## src/rtl/mash_modulator.sv

```systemverilog
// mash_modulator: MASH delta-sigma modulator with runtime order select, enable, fraction load and LSB dither
module mash_modulator #(
  parameter int WIDTH = 16,
  parameter int ORDER = 3,
  parameter logic [14:0] LFSR_SEED = 15'h0001,
  localparam int OUT_W = ORDER + 1
) (
  input  logic             clk,
  input  logic             rst,
  input  logic             en,
  input  logic [WIDTH-1:0] frac_in,
  input  logic             frac_load,
  input  logic [1:0]       order_sel,
  input  logic             dither_en,
  output logic [OUT_W-1:0] y_out,
  output logic             y_valid,
  output logic [ORDER-1:0] carry_out
);
  logic [WIDTH-1:0] frac_q, in_w;
  logic [WIDTH:0] sum;
  logic [WIDTH-1:0] acc [ORDER];
  logic [WIDTH-1:0] acc_nx [ORDER];
  logic [ORDER-1:0] act, c, h1, h2, h3;
  logic [2:0] req;
  logic [14:0] lfsr;
  logic [OUT_W-1:0] y;

  function automatic logic [OUT_W-1:0] z(input logic b);
    return {{(OUT_W-1){1'b0}}, b};
  endfunction

  // NCN term of stage k is c*(1-D)^k, so history weights are binomial coefficients
  always_comb begin
    req = {1'b0, order_sel} + 3'd1;
    in_w = frac_q + {{(WIDTH-1){1'b0}}, dither_en & lfsr[0]};
    sum = '0;
    y = '0;
    for (int k = 0; k < ORDER; k++) begin
      act[k] = 3'(k) < req;
      sum = {1'b0, acc[k]} + {1'b0, in_w};
      c[k] = act[k] & sum[WIDTH];
      acc_nx[k] = act[k] ? sum[WIDTH-1:0] : '0;
      in_w = sum[WIDTH-1:0];
      y = y + z(c[k]) - OUT_W'(k) * z(h1[k]) + OUT_W'(k * (k - 1) / 2) * z(h2[k])
            - OUT_W'(k * (k - 1) * (k - 2) / 6) * z(h3[k]);
    end
  end

  always_ff @(posedge clk) begin
    if (rst) begin
      frac_q <= '0;
      y_out <= '0;
      y_valid <= 1'b0;
      carry_out <= '0;
      h1 <= '0;
      h2 <= '0;
      h3 <= '0;
      lfsr <= LFSR_SEED;
      for (int k = 0; k < ORDER; k++) acc[k] <= '0;
    end else begin
      if (frac_load) frac_q <= frac_in;
      y_valid <= en;
      for (int k = 0; k < ORDER; k++) acc[k] <= en ? acc_nx[k] : (act[k] ? acc[k] : '0);
      h1 <= (en ? c : h1) & act;
      h2 <= (en ? h1 : h2) & act;
      h3 <= (en ? h2 : h3) & act;
      if (en) begin
        lfsr <= {lfsr[13:0], lfsr[14] ^ lfsr[13]};
        y_out <= y;
        carry_out <= c;
      end
    end
  end
endmodule
```

## config.mk

```make
export PLATFORM = asap7
export DESIGN_NAME = mash_modulator
export DESIGN_NICKNAME = d
export VERILOG_FILES = /design/src/rtl/mash_modulator.sv
export SDC_FILE = /design/constraint.sdc
export NUM_CORES = 1
export LEC_CHECK = 0
export BUFFER_PORTS_ARGS = -buffer_cell BUFx4_ASAP7_75t_R
export CORE_ASPECT_RATIO = 1.1
export CORE_MARGIN = 1.5
export CORE_UTILIZATION = 44
export CORNER = WC
export DETAILED_ROUTE_END_ITERATION = 8
export RECOVER_POWER = 50
export SYNTH_ARGS = -nofsm -noshare
export SYNTH_HDL_FRONTEND = slang
export SYNTH_SLANG_ARGS = --single-unit
```

## constraint.sdc

```tcl
# times in ps, capacitances in fF
create_clock -name clk -period 1987 [get_ports clk]
set_clock_uncertainty 15 [all_clocks]
set_input_delay 496.75 -clock clk [delete_from_list [all_inputs] [get_ports clk]]
set_output_delay 496.75 -clock clk [all_outputs]
set_load 5 [all_outputs]
```

**Word-level counts from Yosys, hierarchy flattened**

Memories as Yosys holds them, arrays and structs flattened.
Index checks and enable logic that the tools add are counted.

- Register bits: 45
- Bits in latches: 0
- Memory bits (writable): 48
- ROM bits: 0
- Bits of input ports: 23
- Output and inout bits: 8
- Word-level logic and storage cells: 48
- Memories kept: 1

Memory list:

| memory | depth | bits a word | read ports | clocked after Yosys merged registers in | wr ports | line | text |
|---|---|---|---|---|---|---|---|
| acc | 3 | 16 | 3 | 0 | 3 | 21 | `logic [WIDTH-1:0] acc [ORDER];` |

- Add/sub/neg operators: 10
- Multipliers: 0
- Div/mod/pow operators: 0
- Magnitude comparators: 3
- Eq/ne operators: 0
- Shifts and indexed selects: 0
- Muxes and demuxes: 17
- Bitwise gates (word level): 10
- Reductions and logical operators: 0

Operators with widths:

| cell | number |
|---|---|
| $mux W16 | 12 |
| $add A16 B16 Y17 | 3 |
| $add A16 B1 Y16 | 1 |
| $and A3 B3 Y3 | 2 |
| $lt A1 B3 Y1 const A | 2 |
| $mux W3 | 2 |
| $add A3 B2 Y4 | 1 |
| $add A4 B1 Y4 | 1 |
| $and A1 B1 Y1 | 4 |
| $sub A4 B2 Y4 | 1 |
| $add A2 B1 Y3 const B | 1 |
| $lt A2 B3 Y1 const A | 1 |
| $mux W1 | 3 |
| $or A1 B1 Y1 | 3 |
| $sub A2 B1 Y3 | 1 |
| $add A1 B1 Y2 | 1 |
| $xor A1 B1 Y1 | 1 |

**Logic depth before layout (Yosys ltp)**

Gate-level depths: netlist of the first run.

- Word-level depth: 10
- Mapped depth: 28
- Depth with buffers taken out: 27

**Worst setup path after synthesis of the first run**

Ideal clock, no wire load.

- Path kind: input-to-reg
- Start point: input port dither_en
- End point: register y_out[2]
- Library setup time: 28.2 ps
- Arrival: 1826.2 ps
- Data required time: 1943.8 ps
- Slack: 117.6 ps
- Stages on the path: 28
- Buffers on the path: 1
- Cell sequence: INVx1 > OR3x1 > XOR2x2 > FAx1 > FAx1 > INVx1 > FAx1 > INVx1 > FAx1 > INVx1 > MAJx2 > MAJx2 > OA211x2 > BUFx6f > AO211x2 > AO222x2 > AO21x1 > AO31x2 > MAJx2 > MAJx2 > NOR2x1 > XNOR2x2 > AND2x2 > FAx1 > NOR2x1 > OR3x1 > AOI21x1 > OR3x1

- Cells in the longest elaborated chain, start to end: 10
- Elaborated cells between the ends (all ways): 13
- Those cells by class: add/sub (9); bitwise (4)

RTL lines:

| what | line | text |
|---|---|---|
| start, declared | 14 | `input logic dither_en,` |
| $and A1 B1 Y1 (*) | 35 | `in_w = frac_q + {{(WIDTH-1){1'b0}}, dither_en & lfsr[0]};` |
| $add A16 B1 Y16 (*) | 35 |  |
| $add A16 B16 Y17 (*) | 40 | `sum = {1'b0, acc[k]} + {1'b0, in_w};` |
| branches (longest 4 deep; another with $add A16 B16 Y17) | - |  |
| $add A3 B2 Y4 (*) | 44 | `y = y + z(c[k]) - OUT_W'(k) * z(h1[k]) + OUT_W'(k * (k - 1) / 2) * z(h2[k])` |
| $sub A4 B2 Y4 (*) | 44 |  |
| $add A4 B1 Y4 (*) | 44 |  |
| end signal, assigned | 69 | `y_out <= y;` |
| end, declared | 15 | `output logic [OUT_W-1:0] y_out,` |

Every way passes the cells marked *.
A chain may end at the register's enable or synchronous reset.

**Worst setup path after layout of the first run**

Ends and elaborated chain as after synthesis.

==> flow_summary.toml, run 1 <==
[outcome]
status = "finished with violations"
violations = "slew limit"

[setup_path]
path_max_fanout = 8
cp_common_cell = "FAx1"
slowest_delay_ps = 124
arrival_ps = 1925
required_ps = 2051
end_kind = "flop"
path_class = "primary input to flop"
crit_family = "adder cells"
worst-path-buf-inv = 5
start_kind = "primary input"
cp_slowest_cell = "FAx1"

[clock_tree]
clock-sinks = 90
htreeDepth = 3
holdBufCountCts = 0
cts_setup_buffers = 0
numCtsBuffers = 9
cts_tree = "built"
clock_latency_ps = 101
cts.clk_slew.worst_paths_ps = 48
cts_max_path_buffers = 2
ctsResizeCount = 0
cts_root_buf = "BUFx4"

[floorplanning]
die-width_um = 18.1
die_y_um = 19.6
ioPinCount = 31
core_um2 = 243
initial_core_util_pct = 45.1
rows = 60
dieArea_um2 = 353

[grt]
overflow = 0
grt_pass1_wl_mm = 3.10
track_usage_pct = 6.48
grt_pass1_vias = 6639
grt_max_degree = 53

[final_layout]
drive_gt1_share_pct = 41.7
nets = 862
num_antenna_cells = 0
area_growth_pct = 1.44
n_fill_cell = 1229

[drt]
drt-total-wl_mm = 1.85
drc = 0
drt_iter0_markers = 162
final_antenna_net_count = 0
routedWlPerCell_um = 1.94
vias = 7080
vias_per_cell = 7.42
firstDrtPassIters = 3

[power_and_ir_drop]
intPower_uw = 93.3
seqPwrFrac_pct = 35.5
pwr-share-comb_pct = 44.4
finalPower_uw = 148
p_per_area_nw_per_um2 = 1330
p_sw_uw = 53.0
sw_frac_of_total_pct = 35.9
p_leak_uw = 1.25
irDropWorstVdd_mv = 0.440
clockPowerShare_pct = 20.1

[synth]
synth-seq-area-share_pct = 23.9
synth_cell_types = 44
synthTopCellsByCount = "BUFx2, NAND2x1, DFFHQNx1"
syn-cell-area_um2 = 110
synth_area_leader_cell = "DFFHQNx1"
synth_flop_cell = "DFFHQNx1"
synthTopCellsByArea = "DFFHQNx1, XNOR2x2, OA211x2"
syn-num-nets = 927
yosysMostFrequentCell = "BUFx2"
syn_inst = 894
avgSynthCellArea_um2 = 0.123
ys_seq_elements = 90
async_reset_ff_share_pct = 0
yosys_warnings = 2
synth.top_cell.area_share_pct = 23.9

[sta]
period_needed_ps = 1861
relSlewSlack_pct = -56.8
setup_slack_ps = 126
final-hold-violation-count = 0
worstMarginPinSlew_ps = 502
post-route-period-util_pct = 93.7
drv_slew = 139
tns_ps = 0
rsz0062_at_grt = "no"
clock.fmax_ghz = 0.537
setup_violations = 0

[placement]
dpl_worst_slack_ps = 14.4
port_buffers = 30
post-dp-hpwl_mm = 1.38
place_congestion = 0.553

[min_path]
min_path_type = "flop to flop"

[run]
drv_cap = 0
registers in the layout, indices dropped and copies added, names as in the netlist:
signal     flops
lfsr          15
h2             1
y_out          4
acc           48
y_valid        1
carry_out      3
h1             2
frac_q        16
tightest hold or removal path, cell delays in order, from the launching register on:
cell,delay (ps)
DFFHQNx1,84
OR3x1,29
OAI21x1,11
final timing paths:
kind                  start  endpoint  slack, ps  cells past startpoint
hold reg to reg    y_out[3]  y_out[3]         81                      2
setup reg to reg    lfsr[0]  y_out[2]        447                     26
hold / removal     y_out[3]  y_out[3]         81                      2
setup / recovery  dither_en  y_out[2]        126                     28
final cells by class:
class	count	area [um^2]	area share, %
inverters	74	3.25	2.92
flip-flops and latches	90	26.2	23.6
well taps	120	3.50	3.15
clock inverters	5	1.44	1.30
clock buffers	11	1.43	1.28
multi-input cells	620	72.1	64.8
repair buffers	34	3.30	2.96
power by group through the flow:
stage	combinational, uW	sequential [uW]	clock [uW]
floorplan	63.8	52.2	0
global route	68.8	52.9	31.8
finish	65.5	52.4	29.7
CTS	65.4	52.5	30.4
global placement	64.5	54.2	0
detailed placement	65.3	54.2	0
layer usage:
| layer | wire length, um | global-route usage [%] |
|---|---|---|
| M4 | 95 | 1.35 |
| M7 | 0 | 0 |
| M3 | 927 | 13.3 |
| M2 | 784 | 15.0 |
| M6 | 0 | 0 |
| M5 | 39 | 1.83 |
placed cells by master, fill, tap and decap left out, drive strengths merged, types with 5 or more instances in the layout:
cell     n
NAND2   91
DFFHQN  90
INV     75
OA211   70
XNOR2   60
BUF     45
OR3     35
OA21    32
AND2    31
AO21    30
OR2     30
AND3    29
NOR2    27
MAJ     23
AOI21   22
OAI21   20
XOR2    19
OR4     11
AND4    11
FA      10
OR5      8
OA31     8
AO31     6
OA22     5
AO22     5
AO211    5
logic make-up after synthesis:
family	Yosys count	share of synthesized area [%]
adder cells (fa/ha/maj)	33	4.61
flip-flops	90	23.9
AO/OA/AOI/OAI	228	26.2
AND/OR/NAND/NOR	280	23.4
XOR/XNOR	79	11.6
buffers and inverters	184	10.3
through the flow:
step | instances | hold slack (ps) | instance area (um^2) | utilization (%)
after global placement | 938 | 82.1 | 108 | 44.6
after CTS | 954 | 82.4 | 111 | 45.8
final | 954 | 81.3 | 111 | 45.7
after floorplan | 894 | 77.5 | 110 | -
after global routing | 954 | 87.6 | 111 | 45.7
after detailed placement | 938 | 81.5 | 108 | 44.6
Note: power is estimated with default switching activity, not from simulation.
==> run 2: changes to the inputs <==
- CORE_UTILIZATION: 44 -> 30
- PLACE_DENSITY_LB_ADDON: unset -> 0.12
- SKIP_LAST_GASP: unset -> 1
==> flow_summary.toml, run 2 (synthesis gave the netlist of run 1 again) <==
[placement]
dpl_worst_slack_ps = 62.1
placed_area_um2 = 109
port_buffers = 30
place_congestion = 0.512
post-dp-hpwl_mm = 1.53

[power_and_ir_drop]
p_leak_uw = 1.25
irDropWorstVdd_mv = 0.281
clockPowerShare_pct = 20.6
pwr-share-comb_pct = 44.0
seqPwrFrac_pct = 35.3
sw_frac_of_total_pct = 35.4
p_sw_uw = 52.5
p_per_area_nw_per_um2 = 1330
intPower_uw = 94.7

[setup_path]
start_kind = "primary input"
path_max_fanout = 8
end_kind = "flop"
slowest_delay_ps = 105
required_ps = 2052
r2r_end = "y_out[2]"
cp_common_cell = "OR3x1"
cp_num_cells = 27
r2r-start = "lfsr[0]"
cp_slowest_cell = "FAx1"
crit_family = "compound AO/OA/AOI/OAI gates"
reg2regPathDepth = 25
reg2reg_slack_ps = 493
path_class = "primary input to flop"
worst-path-buf-inv = 3
arrival_ps = 1876

[floorplanning]
dieArea_um2 = 489
die-width_um = 21.2
die_y_um = 23.1
ioPinCount = 31
initial_core_util_pct = 30.6
core_um2 = 359
rows = 73

[clock_tree]
cts_setup_buffers = 0
cts_tree = "built"
clock_latency_ps = 104
htreeDepth = 3
cts_max_path_buffers = 2
holdBufCountCts = 0
clock-sinks = 90
numCtsBuffers = 9
ctsResizeCount = 0
cts.clk_slew.worst_paths_ps = 44
cts_root_buf = "BUFx4"

[final_layout]
area_growth_pct = 1.53
num_antenna_cells = 0
final_common_cell = "NAND2x1"
design_area_um2 = 111
final_cell_mix = "NAND2x1, DFFHQNx1, INVx1"
regMostFlops = "acc"
fin_util_pct = 31.0
drive_gt1_share_pct = 41.9
largest_reg_flops = 48
nets = 864
top_regs = "acc (48), frac_q (16), lfsr (15)"

[min_path]
min_path_type = "flop to flop"
worstHoldStart = "y_out[3]"
holdPathEnd = "y_out[3]"
hold_depth = 2

[drt]
drt-total-wl_mm = 2.04
drc = 0
final_antenna_net_count = 0
drt_iter0_markers = 149
m3_length_um = 986
vias = 6942
wl_m4_um = 69
wl_m2_um = 947
firstDrtPassIters = 3
vias_per_cell = 7.07
routedWlPerCell_um = 2.07

[grt]
grt_max_degree = 49
grt_pass1_vias = 6411
overflow = 0
grt_pass1_wl_mm = 3.25
track_usage_pct = 5.12

[sta]
drv_slew = 38
clock.fmax_ghz = 0.552
setup_slack_ps = 177
rsz0062_at_grt = "no"
tns_ps = 0
period_needed_ps = 1810
final-hold-violation-count = 0
setup_violations = 0
relSlewSlack_pct = -59.6
post-route-period-util_pct = 91.1
worstMarginPinSlew_ps = 511

[outcome]
violations = "slew limit"
status = "finished with violations"

[run]
drv_cap = 0
run 2: changes by cell type in the layout (fill, tap and decap cells not counted), sizes merged:
| cell | before | now |
|---|---|---|
| CKINVDC | 4 | 0 |
| INV | 75 | 77 |
| BUF | 45 | 49 |
run 2: how the worst max path moves through the flow:
stage,slack [ps],endpoint,startpoint
after global routing,124,y_out[2],dither_en
final,177,y_out[2],dither_en
after CTS,177,y_out[2],dither_en
after global placement,73,y_out[1],dither_en
after detailed placement,62,y_out[2],dither_en
after floorplan,118,y_out[2],dither_en
run 2: per-layer routing:
| metal | vias up | GRT usage, % | part of all wire, % |
|---|---|---|---|
| M1 | 2893 | - | - |
| M2 | 3880 | 12.1 | 47 |
| M3 | 134 | 10.2 | 48 |
| M4 | 35 | 1.37 | 3.4 |
| M5 | 0 | 1.23 | 1.6 |
| M6 | 0 | 0 | 0 |
| M7 | - | 0 | 0 |
run 2: layout make-up:
cell class,instances,area [um^2]
clock inverter,3,0.321
multi-input combinational,620,72.1
fill,1686,247
clock buffer,13,1.75
timing repair buffer,36,3.44
inverter,74,3.25
sequential,90,26.2
tap,146,4.26
run 2: through the flow:
step | std cells | total power (uW) | hold WS (ps)
global placement | 966 | 120 | 82.6
detailed placement | 966 | 120 | 83.4
finish | 982 | 148 | 82.4
floorplan | 894 | 116 | 77.5
CTS | 982 | 150 | 83.5
global route | 982 | 155 | 88.5
run 2: worst min-delay path, cell delays in order (launching register included):
cell      delay, ps
DFFHQNx1         84
OR3x1            29
OAI21x1          11
run 2: power by group through the flow:
stage	Combinational (uW)	Sequential, uW	Clock (uW)
2_1_floorplan	63.8	52.2	0
3_3_place_gp	65.9	54.4	0
3_5_place_dp	65.9	54.3	0
4_1_cts	65.9	52.5	31.5
5_1_grt	69.0	53.0	32.9
6_report	65.4	52.5	30.6
